File: src/rtl/writeback_unit_pkg.sv
// Shared constants for the writeback stage: datapath width, load funct3
// encodings and the writeback FSM state encoding.
package writeback_unit_pkg;

  localparam int unsigned XLEN = 32;

  localparam logic [2:0] F3_LB  = 3'b000;
  localparam logic [2:0] F3_LH  = 3'b001;
  localparam logic [2:0] F3_LW  = 3'b010;
  localparam logic [2:0] F3_LBU = 3'b100;
  localparam logic [2:0] F3_LHU = 3'b101;

  typedef enum logic [1:0] {
    ST_IDLE  = 2'd0,
    ST_LOAD  = 2'd1,
    ST_WRITE = 2'd2
  } wb_state_e;

endpackage : writeback_unit_pkg

File: src/rtl/writeback_unit_load_align.sv
// Load data aligner: selects the addressed byte/halfword of a read word and
// sign- or zero-extends it to XLEN. Unlisted funct3 codes behave as LW.
module load_align
  import writeback_unit_pkg::*;
(
  input  logic [2:0]      funct3_i,
  input  logic [1:0]      off_i,
  input  logic [XLEN-1:0] word_i,
  output logic [XLEN-1:0] aligned_o
);

  logic [7:0]  byte_v;
  logic [15:0] half_v;

  // NOTE: every signal written in always_comb gets a value on every path
  // (full case or default first), otherwise synthesis infers a latch.
  always_comb begin
    case (off_i)
      2'd0:    byte_v = word_i[7:0];
      2'd1:    byte_v = word_i[15:8];
      2'd2:    byte_v = word_i[23:16];
      default: byte_v = word_i[31:24];
    endcase
  end

  // Halfword selection looks only at off[1]; off[0] is ignored.
  assign half_v = off_i[1] ? word_i[31:16] : word_i[15:0];

  always_comb begin
    case (funct3_i)
      F3_LB:   aligned_o = {{(XLEN-8){byte_v[7]}}, byte_v};
      F3_LBU:  aligned_o = {{(XLEN-8){1'b0}}, byte_v};
      F3_LH:   aligned_o = {{(XLEN-16){half_v[15]}}, half_v};
      F3_LHU:  aligned_o = {{(XLEN-16){1'b0}}, half_v};
      default: aligned_o = word_i;
    endcase
  end

endmodule : load_align

File: config.mk
export PLATFORM = ihp-sg13g2
export DESIGN_NAME = load_align
export DESIGN_NICKNAME = d
export VERILOG_FILES = /design/src/rtl/writeback_unit_pkg.sv /design/src/rtl/writeback_unit_load_align.sv
export SDC_FILE = /design/constraint.sdc
export NUM_CORES = 1
export LEC_CHECK = 0
export BUFFER_PORTS_ARGS = -buffer_cell sg13g2_buf_2
export CAP_MARGIN = 25
export CORE_AREA = 25 25 88 91
export DETAILED_ROUTE_END_ITERATION = 8
export DIE_AREA = 0 0 113 116
export PLACE_DENSITY = 0.7
export SYNTH_ARGS = -nofsm -noshare
export SYNTH_HDL_FRONTEND = slang
export SYNTH_SLANG_ARGS = --single-unit
File: constraint.sdc
create_clock -name vclk -period 0.8
set_input_delay 0.12 -clock vclk [all_inputs]
set_output_delay 0.12 -clock vclk [all_outputs]
set_load 0.01 [all_outputs]
# Yosys cells after proc, flatten, opt, wreduce, memory -nomap -nowiden
# Index checks and enable logic that the tools add are counted.
dict set report classes {
  mux 3
  n_eq_ne 5
  reduce_logical 2
}
# op n
set op_table {}
lappend op_table {{32-bit one-hot mux with 4 select lines} 1}
lappend op_table {{8-bit one-hot mux with 3 select lines} 1}
lappend op_table {{16-bit 2-to-1 mux} 1}
lappend op_table {{3-bit equality test (second input constant)} 2}
lappend op_table {{3-bit by 1-bit equality test with 1-bit output (second input constant)} 1}
lappend op_table {{3-bit logical NOT} 1}
lappend op_table {{2-bit by 1-bit equality test with 1-bit output (second input constant)} 1}
lappend op_table {{2-bit equality test (second input constant)} 1}
lappend op_table {{2-bit logical NOT} 1}
dict set report word_totals {
  reg_bits 0
}

# Logic depth before layout (Yosys ltp)
# Gate-level depths: netlist (run 1).
dict set report logic_depth {
  ltp_word 3
  ltp_mapped 6
  mapped_depth_nobuf 4
}

# Worst setup path after synthesis (run 1)
# No wires, ideal clock.
dict set report synth_path {
  kind {input -> output}
  startpoint {input port off_i[0]}
  endpoint {output port aligned_o[24]}
  required_ns 0.680
  arrival_time_ns 0.701
  cell_stages 6
  setup_slack_ns -0.021
  n_path_buf 2
  cell_sequence {buf_8 -> mux2_1 -> mux2_1 -> nand2_2 -> buf_8 -> o21ai_1}
}
dict set report synth_via {
  elab_chain_len 3
  elab_cells_between_ends 5
  cone_classes {2 x eq/ne; 2 x mux; 1 x reduce/logical}
}
# item line
set synth_lines {}
lappend synth_lines {{start, declared} writeback_unit_load_align.sv:7} ;# input logic [1:0] off_i,
lappend synth_lines {{2-bit equality test, or another cell as far along} writeback_unit_load_align.sv:18} ;# case (off_i)
lappend synth_lines {{8-bit one-hot mux with 3 select lines *} writeback_unit_load_align.sv:18}
lappend synth_lines {{32-bit one-hot mux with 4 select lines *} writeback_unit_load_align.sv:30} ;# case (funct3_i)
lappend synth_lines {{end, declared} writeback_unit_load_align.sv:9} ;# output logic [XLEN-1:0] aligned_o
# Mark *: on every way between the ends. The rest lies on a longest branch, timed or not.

# Worst setup path after layout (run 1)
dict set report layout_path {
  startpoint {input port off_i[0]}
  endpoint {output port aligned_o[23]}
}
# The elaborated chain is that of the path after synthesis.

==> results of run 1 <==
-- logic make-up (layout without fill, tap and decap cells) --
group	Yosys count	in the layout	synth area share
AOI/OAI and AO/OA	50	50	0.402
and+or+nand+nor	66	66	0.410
buffers and inverters	13	112	0.134
muxes	4	4	0.0545
-- how the worst max path moves through the flow --
stage / from / to / slack (ps)
6_report: off_i[0] / aligned_o[23] / -150
5_1_grt: off_i[0] / aligned_o[21] / -200
4_1_cts: off_i[0] / aligned_o[24] / -150
3_5_place_dp: off_i[0] / aligned_o[2] / -170
3_3_place_gp: off_i[1] / aligned_o[24] / -170
2_1_floorplan: off_i[0] / aligned_o[24] / -10
-- cell usage in the layout (no fill, tap or decap), types with 2 or more instances in the layout --
cell      count
o21ai_1      19
buf_8        11
a21o_1       12
a22oi_1      18
nand3_1       5
buf_4         2
buf_2        76
nand2b_1      8
nand2_2       7
nor2b_2       3
mux2_1        4
nand2_1      13
buf_1        20
inv_2         2
nor2b_1       8
nor2_1       18
-- metrics by stage --
| stage | power, W | util | setup WS (ps) | TNS (ps) |
|---|---|---|---|---|
| after floorplan | 0.000263 | - | -12.2 | -227 |
| after global placement | 0.000509 | 0.530 | -174 | -4610 |
| after detailed placement | 0.000512 | 0.530 | -170 | -4820 |
| after CTS | 0.000556 | 0.573 | -151 | -3870 |
| after global routing | 0.000635 | 0.594 | -200 | -5430 |
| final | 0.000582 | 0.594 | -150 | -3740 |
-- power groups by stage --
stage	registers (W)	logic (W)	clock network (W)
after detailed placement	0	0.000512	0
after global routing	0	0.000635	0
after CTS	0	0.000556	0
after global placement	0	0.000509	0
after floorplan	0	0.000263	0
-- critical path: cells and delay by family --
kind / cells / cell delay (ps)
buf+inv: 3 / 290
mux: 2 / 230
simple gates: 1 / 120
compound gates: 1 / 60
-- metal layers --
layer   global-route usage  wire length [um]  up-vias
Metal5                   0                 0        -
Metal4                   0               182        0
Metal3              0.0935              2610       31
Metal2               0.132              2800      534
Metal1                   -                 -      669
-- cell type report --
cell class	count	area share
Multi-Input combinational cell	120	0.503
Timing Repair Buffer	110	0.491
Inverter	2	0.00610
-- what timing repair did --
item                       in CTS  in global routing
hold buffers                    0                  0
pin swaps                      10                  0
hold endpoints to repair        0                  0
resized for setup              23                  9
setup endpoints to repair      32                 32
setup buffers                   3                  1
==> metrics.csv, run 1 <==
stage;metric;value;unit
outcome;run_status;complete, but fails checks;
outcome;violations;setup timing;
power;switchingPower;0.000263;W
synthesis;netlist_top_cells_area;a22oi_1 (15%), o21ai_1 (13%), a21o_1 (11%);
place;placed_area;2120;um2
floorplan;initial_utilization;0.332;
worst_setup_path;cpMostUsedCell;mux2_1;
grt;grt_use_total;0.0555;
timing;finalCriticalPeriod;950;ps
routing;first_pass_iters;4;
timing;hold_viol_final;0;
layout;nFillCells;251;
floorplan;core_area;4010;um2
synthesis;avgSynthCellArea;10.0;um2
floorplan;die_w;113;um
routing;wl_per_cell;24.1;um
layout;diodes;0;
grt;grt_max_degree;8;
routing;drtIter0Drc;100;
routing;drc;0;
grt;grt_pass1_wl;8310;um
worst_hold_path;whs_endpoint;aligned_o[1];
worst_setup_path;cp_max_fo;6;
job;cap_violations;0;
timing;final-max-slew-violation-count;0;
timing;slew_headroom;0.945;
grt;grt_pass1_vias;1276;
synthesis;synthDistinctLibCells;21;
place;portBuffers;69;
power;power_density;244;nW/um2
layout;n_clock_buffer;0;
grt;grt_antenna_before_repair;0;
timing;whs;448;ps
synthesis;synthTopCellsByCount;o21ai_1 (19), a22oi_1 (18), nand2_1 (18), nor2_1 (18), a21o_1 (12);
synthesis;syn_area;1330;um2
power;p_leak;120;nW
synthesis;seq_area_frac_synth;0;
power;combPwrFrac;1.000;
floorplan;rows;17;
layout;drive_above_1_share;0.453;
power;swShare;0.452;
worst_setup_path;cp.required;680;ps
timing;grt_setup_unrepaired;true;
floorplan;die-area;13100;um2
timing;max_slew.worst_pin.slew;137;ps
routing;postRouteAntennaNets;0;
grt;overflow;0;
layout;nFlopsAndLatches;0;
layout;fin_area;2380;um2
synthesis;yosysTopAreaCell;a22oi_1;
layout;register_area;0;um2
worst_setup_path;path_cells;buf_16, mux2_1, mux2_1, nand2_2, buf_1, o21ai_1, buf_2;
synthesis;syn_nets;170;
place;placed_cells;228;
worst_setup_path;start_kind;primary input;
layout;layoutNonFillerInstCount;232;
place;dp_hpwl;4780;um
layout;area_growth;78.7;%
worst_setup_path;cpMaxStageDelayCell;mux2_1;
power;vdd_ir_drop_max;3660;uV
synthesis;yosysMostFrequentCell;o21ai_1;
timing;fin_ws;-150;ps
floorplan;die_y;116;um
power;power_leader;combinational cells;
layout;multi_input_area;1200;um2
timing;setup_viol;32;
worst_hold_path;worstHoldStart;word_i[1];
worst_setup_path;worstPathArrival;830;ps
worst_hold_path;holdPathStages;4;
power;p_comb;0.000582;W
routing;vias;1234;
worst_hold_path;hold_path_class;in2out;
power;power_frac_seq;0;
worst_setup_path;worstSetupPathType;in2out;
worst_setup_path;max_stage_delay;120;ps
power;powerSeq;0;W
synthesis;yosys_warnings;0;
routing;routed_wl;5600;um
synthesis;synthCells;133;
worst_setup_path;critPathCaptureType;output port;
timing;drv_fanout;0;
layout;fin_nets;271;
timing;finalCritPeriodShare;1.19;
timing;max_freq;1.05;GHz
floorplan;tap_cells;0;
routing;routed_via_density;5.32;
floorplan;io-pin-count;69;
place;gp_congestion;0.583;
synthesis;yosys.area.top_type_share;0.147;
power;power.internal;0.000319;W
Note: power is estimated with default switching activity, not from simulation.
==> run 2, diff against run 1 <==
PLACE_DENSITY = 0.67   (was 0.7)
clock period = 1.25 ns   (was 0.8 ns; I/O delays follow)
==> run 2 against run 1 <==
- the run now ends clean
- setup slack improved by 180 ps
- die area unchanged
- non-clock buffer count decreased by 19
- sequential share of layout area unchanged
- largest cell class unchanged
- count of clock-buffer cells in the layout unchanged
- routed wire length decreased by 0.16%
- total power decreased by 46%
- highest routed layer unchanged
- via count decreased by 2.2%
- first-iteration DRC count decreased by 10%
- core utilization decreased by 9.8 points
==> metrics.csv, run 2 (synthesis results as in run 1) <==
stage;metric;value;unit;change
outcome;run_status;finished, final reports clean;;
routing;first_pass_iters;4;;unchanged
worst_setup_path;cp.required;1060;ps;+380 ps
layout;nFlopsAndLatches;0;;unchanged
worst_setup_path;start_kind;primary input;;
power;power.internal;0.000154;W;-52%
layout;final_cell_mix;buf_2 (74), o21ai_1 (19), nor2_1 (18), a22oi_1 (18), nand2_1 (18);;
routing;vias;1207;;-2.2%
layout;layoutNonFillerInstCount;213;;-8.2%
timing;setup_viol;0;;-100%
layout;final_common_cell;buf_2;;
power;power_leader;combinational cells;;
timing;max_freq;0.816;GHz;
layout;drive_above_1_share;0.385;;-0.0676
clock_network;holdBufCountCts;0;;unchanged
routing;metal2Wirelength;3050;um;+8.9%
floorplan;io-pin-count;69;;unchanged
layout;nFillCells;273;;+8.8%
layout;diodes;0;;unchanged
grt;grt_antenna_before_repair;0;;unchanged
worst_setup_path;path_delay_family;buffers and inverters;;
worst_setup_path;worstSetupPathDepth;8;;+1
power;power_frac_seq;0;;unchanged
power;p_leak;136;nW;+13%
timing;hold_viol_final;0;;unchanged
timing;finalCriticalPeriod;1230;ps;
worst_setup_path;critPathCaptureType;output port;;
layout;register_area;0;um2;unchanged
power;p_comb;0.000315;W;-46%
job;cap_violations;0;;unchanged
timing;slew_headroom;0.929;;-0.0165
worst_setup_path;worstSetupPathType;in2out;;
routing;drc;0;;unchanged
power;swShare;0.512;;+0.0605
grt;grt_max_degree;9;;+1
worst_setup_path;path_cells;buf_2, mux2_1, mux2_1, nand2_2, buf_4, buf_2, o21ai_1, buf_2;;
power;power_density;159;nW/um2;-35%
worst_hold_path;holdPathStages;4;;unchanged
power;vdd_ir_drop_max;952;uV;-74%
timing;final-max-slew-violation-count;0;;unchanged
place;dp_hpwl;4850;um;+1.5%
worst_setup_path;cpMostUsedCell;buf_2;;
worst_setup_path;worstPathArrival;1040;ps;+210 ps
grt;overflow;0;;unchanged
timing;finalCritPeriodShare;0.980;;
timing;setup-tns-final;0;ps;+3740 ps
timing;max_slew.worst_pin.slew;178;ps;+41.3 ps
routing;drtIter0Drc;90;;-10%
place;placed_area;1950;um2;-8.4%
routing;wl_per_cell;26.2;um;+8.7%
worst_hold_path;hold_path_class;in2out;;
place;placed_cells;209;;-8.3%
grt;grt_pass1_vias;1275;;-0.078%
floorplan;die-area;13100;um2;unchanged
worst_setup_path;crit_buf_inv;4;;+1
floorplan;die_w;113;um;unchanged
floorplan;rows;17;;unchanged
floorplan;initial_utilization;0.332;;unchanged
grt;grt_pass1_wl;8430;um;+1.5%
worst_hold_path;whs_endpoint;aligned_o[5];;
layout;fin_nets;252;;-7.0%
layout;fin_area;1990;um2;-17%
routing;postRouteAntennaNets;0;;unchanged
routing;routed_wl;5590;um;-0.16%
power;combPwrFrac;1.000;;about the same
routing;wl_metal4;93;um;-49%
layout;finish.utilization;0.495;;-0.0982
place;portBuffers;69;;unchanged
routing;routed_via_density;5.67;;+6.5%
layout;area_growth;49.2;%;
layout;n_clock_buffer;0;;unchanged
routing;dr_wl_metal3;2440;um;-6.5%
place;gp_congestion;0.582;;about the same
floorplan;core_area;4010;um2;unchanged
worst_setup_path;max_stage_delay;180;ps;+60 ps
grt;grt_use_total;0.0557;;+0.000235
timing;drv_fanout;0;;unchanged
worst_setup_path;cpMaxStageDelayCell;mux2_1;;
power;powerSeq;0;W;
worst_hold_path;worstHoldStart;word_i[5];;
floorplan;die_y;116;um;unchanged
power;switchingPower;0.000161;W;-39%
floorplan;tap_cells;0;;unchanged
worst_setup_path;cp_max_fo;8;;+2
-- run 2: cell count changes in the layout (fill, tap and decap cells not counted), moves of 2 or more --
cell / previous run / this run
nand2_1: 13 / 18
buf_1: 20 / 15
nor2b_1: 8 / 10
nand2_2: 7 / 2
buf_8: 11 / 1
nor2b_2: 3 / 1
buf_2: 76 / 74
-- run 2: repair_timing --
action | 4_1_cts | 5_1_grt
endpoints found under the setup margin | 0 | 21
gates resized for setup | 0 | 1
setup buffers | 0 | 4
-- run 2: worst max-delay path by stage --
| stage | from | to |
|---|---|---|
| 2_1_floorplan | off_i[0] | aligned_o[24] |
| 3_3_place_gp | off_i[1] | aligned_o[16] |
| 3_5_place_dp | off_i[1] | aligned_o[26] |
| 4_1_cts | off_i[1] | aligned_o[26] |
| 5_1_grt | off_i[0] | aligned_o[26] |
| 6_report | off_i[0] | aligned_o[18] |
-- run 2: stage by stage --
stage	hold slack, ps	setup slack, ps	total power, W
6_report	586	24.6	0.000315
5_1_grt	603	-46.2	0.000346
4_1_cts	590	23.7	0.000311
3_5_place_dp	590	25.1	0.000310
3_3_place_gp	583	54.6	0.000302
2_1_floorplan	462	294	0.000165
-- run 2: cell type report --
type | count | area (um2) | area share
Multi-Input combinational cell | 120 | 1150 | 0.581
Timing Repair Buffer | 91 | 818 | 0.412
Inverter | 2 | 14.5 | 0.00731
-- run 2: per-layer routing --
metal	part of all wire	GRT usage
Metal2	0.55	0.140
Metal3	0.44	0.0879
Metal4	0.017	0
Metal5	0	0
-- run 2: tightest hold or removal path, delay by kind of cell --
kind,cells,cell delay [ps]
buffers and inverters,2,130
AND/OR/NAND/NOR,2,80
-- run 2: power by group through the flow --
stage | combinational, W | clock [W] | sequential, W
after floorplan | 0.000165 | 0 | 0
after global placement | 0.000302 | 0 | 0
after detailed placement | 0.000310 | 0 | 0
after CTS | 0.000311 | 0 | 0
after global routing | 0.000346 | 0 | 0
==> run 3, diff against run 2 <==
GPL_TIMING_DRIVEN = 0   (was default)
==> run 3 against run 2 <==
- the run now ends with setup timing unresolved
- total power is 15% higher
- worst hold slack worse by 2.6 ps
- fmax is 2.6% lower
- setup slack worse by 33 ps
- global-route usage is 0.55 points higher
- critical endpoint is now aligned_o[25]
- highest routed layer unchanged
==> metrics.csv, run 3 (synthesis results as in run 1) <==
stage;metric;value;unit;change
timing;hold_viol_final;0;;unchanged
place;post-place-ws;-375;ps;-400 ps
layout;fin_nets;258;;+2.4%
timing;fin_ws;-8.44;ps;-33.0 ps
outcome;violations;setup timing;;
floorplan;die-area;13100;um2;unchanged
routing;routed_wl;6210;um;+11%
power;p_leak;125;nW;-8.1%
layout;nFillCells;252;;-7.7%
routing;dr_wl_metal3;2800;um;+15%
timing;max_slew.worst_pin.slew;207;ps;+28.9 ps
timing;setup_viol;2;;+2
timing;finalCritPeriodShare;1.01;;+0.0264
worst_setup_path;cp.required;1060;ps;about the same
place;dp_hpwl;4970;um;+2.5%
timing;grt_setup_unrepaired;true;;
power;swShare;0.479;;-0.0333
layout;n_clock_buffer;0;;unchanged
routing;first_pass_iters;4;;unchanged
job;cap_violations;0;;unchanged
timing;max_freq;0.795;GHz;-2.6%
layout;nFlopsAndLatches;0;;unchanged
worst_setup_path;cp_max_fo;6;;-2
layout;area_growth;72.9;%;
layout;diodes;0;;unchanged
layout;finish.utilization;0.574;;+0.0787
floorplan;initial_utilization;0.332;;unchanged
power;powerSeq;0;W;
worst_setup_path;worstSetupPathType;in2out;;
grt;grt_pass1_wl;9030;um;+7.1%
place;portBuffers;67;;-2.9%
grt;grt_pass1_vias;1306;;+2.4%
worst_setup_path;worstPathArrival;1070;ps;+30 ps
worst_hold_path;hold_path_class;in2out;;
routing;wl_metal4;144;um;+55%
power;power_density;158;nW/um2;-0.49%
worst_setup_path;critPathCaptureType;output port;;
outcome;run_status;complete, but fails checks;;
timing;final-max-slew-violation-count;0;;unchanged
timing;slew_headroom;0.917;;-0.0115
layout;final_common_cell;buf_2;;
routing;postRouteAntennaNets;0;;unchanged
power;vdd_ir_drop_max;2430;uV;+150%
floorplan;io-pin-count;69;;unchanged
floorplan;rows;17;;unchanged
timing;drv_fanout;0;;unchanged
layout;final_cell_mix;buf_2 (72), o21ai_1 (19), nor2_1 (18), a22oi_1 (18), nand2_1 (17);;
routing;drc;0;;unchanged
layout;register_area;0;um2;unchanged
floorplan;die_y;116;um;unchanged
routing;wl_per_cell;28.4;um;+8.1%
floorplan;core_area;4010;um2;unchanged
timing;whs;583;ps;-2.58 ps
power;power_frac_seq;0;;unchanged
floorplan;die_w;113;um;unchanged
power;p_comb;0.000363;W;+15%
clock_network;holdBufCountCts;0;;unchanged
grt;overflow;0;;unchanged
grt;grt_antenna_before_repair;0;;unchanged
power;power_leader;combinational cells;;
place;placed_cells;210;;+0.48%
grt;grt_use_total;0.0612;;+0.00548
timing;setup-tns-final;-10.5;ps;-10.5 ps
timing;finalCriticalPeriod;1260;ps;+33.0 ps
worst_setup_path;start_kind;primary input;;
power;power.internal;0.000189;W;+23%
layout;layoutNonFillerInstCount;219;;+2.8%
place;gp_congestion;0.573;;-1.5%
routing;metal2Wirelength;3260;um;+6.9%
floorplan;tap_cells;0;;unchanged
power;switchingPower;0.000174;W;+7.8%
power;combPwrFrac;1.000;;about the same
layout;drive_above_1_share;0.425;;+0.0397
routing;drtIter0Drc;83;;-7.8%
routing;vias;1268;;+5.1%
grt;grt_max_degree;9;;unchanged
routing;routed_via_density;5.79;;+2.2%
==> run 3: changes by cell type in the layout (fill, tap and decap cells not counted), moves of 2 or more <==
cell,delta
buf_2,-2
buf_1,-2
buf_4,+2
buf_8,+3
buf_16,+5
==> run 3: what timing repair did <==
item / in CTS / in global routing
pin swaps: 3 / 0
resized for setup: 21 / 9
endpoints found under the setup margin: 32 / 27
setup buffers: 7 / 3
cloned: 0 / 0
endpoints found under the hold margin: 0 / 0
==> run 3: final cells by class <==
cell class,count,area (um2),area share
Buffer,10,161,0.0701
Inverter,2,18.1,0.00788
Multi-Input combinational cell,120,1170,0.509
Timing Repair Buffer,87,951,0.413
==> run 3: final timing paths <==
check / startpoint / depth (start not counted) / end
setup / recovery: off_i[0] / 9 / aligned_o[25]
hold / removal: word_i[5] / 4 / aligned_o[5]
==> run 3: layer usage <==
metal,up-vias,GRT usage,part of all wire
Metal1,649,-,-
Metal2,588,0.158,0.53
Metal3,31,0.0932,0.45
Metal4,0,0,0.023
Metal5,-,0,0
==> run 3: metrics by stage <==
| step | area, um2 | total power (W) |
|---|---|---|
| 6_report | 2300 | 0.000363 |
| 5_1_grt | 2300 | 0.000393 |
| 4_1_cts | 2160 | 0.000341 |
| 3_5_place_dp | 2010 | 0.000322 |
| 3_3_place_gp | 1940 | 0.000309 |
| 2_1_floorplan | 1330 | 0.000165 |
==> run 3: worst max-delay path, stage by stage <==
cell	delay (ps)
buf_16	60
buf_16	70
mux2_1	130
mux2_1	140
nand2_2	130
buf_8	120
buf_8	70
o21ai_1	50
buf_2	120
==> run 3: power by group through the flow <==
| stage | combinational [W] | clock [W] | sequential (W) |
|---|---|---|---|
| after floorplan | 0.000165 | 0 | 0 |
| after global placement | 0.000309 | 0 | 0 |
| after detailed placement | 0.000322 | 0 | 0 |
| after CTS | 0.000341 | 0 | 0 |
| after global routing | 0.000393 | 0 | 0 |
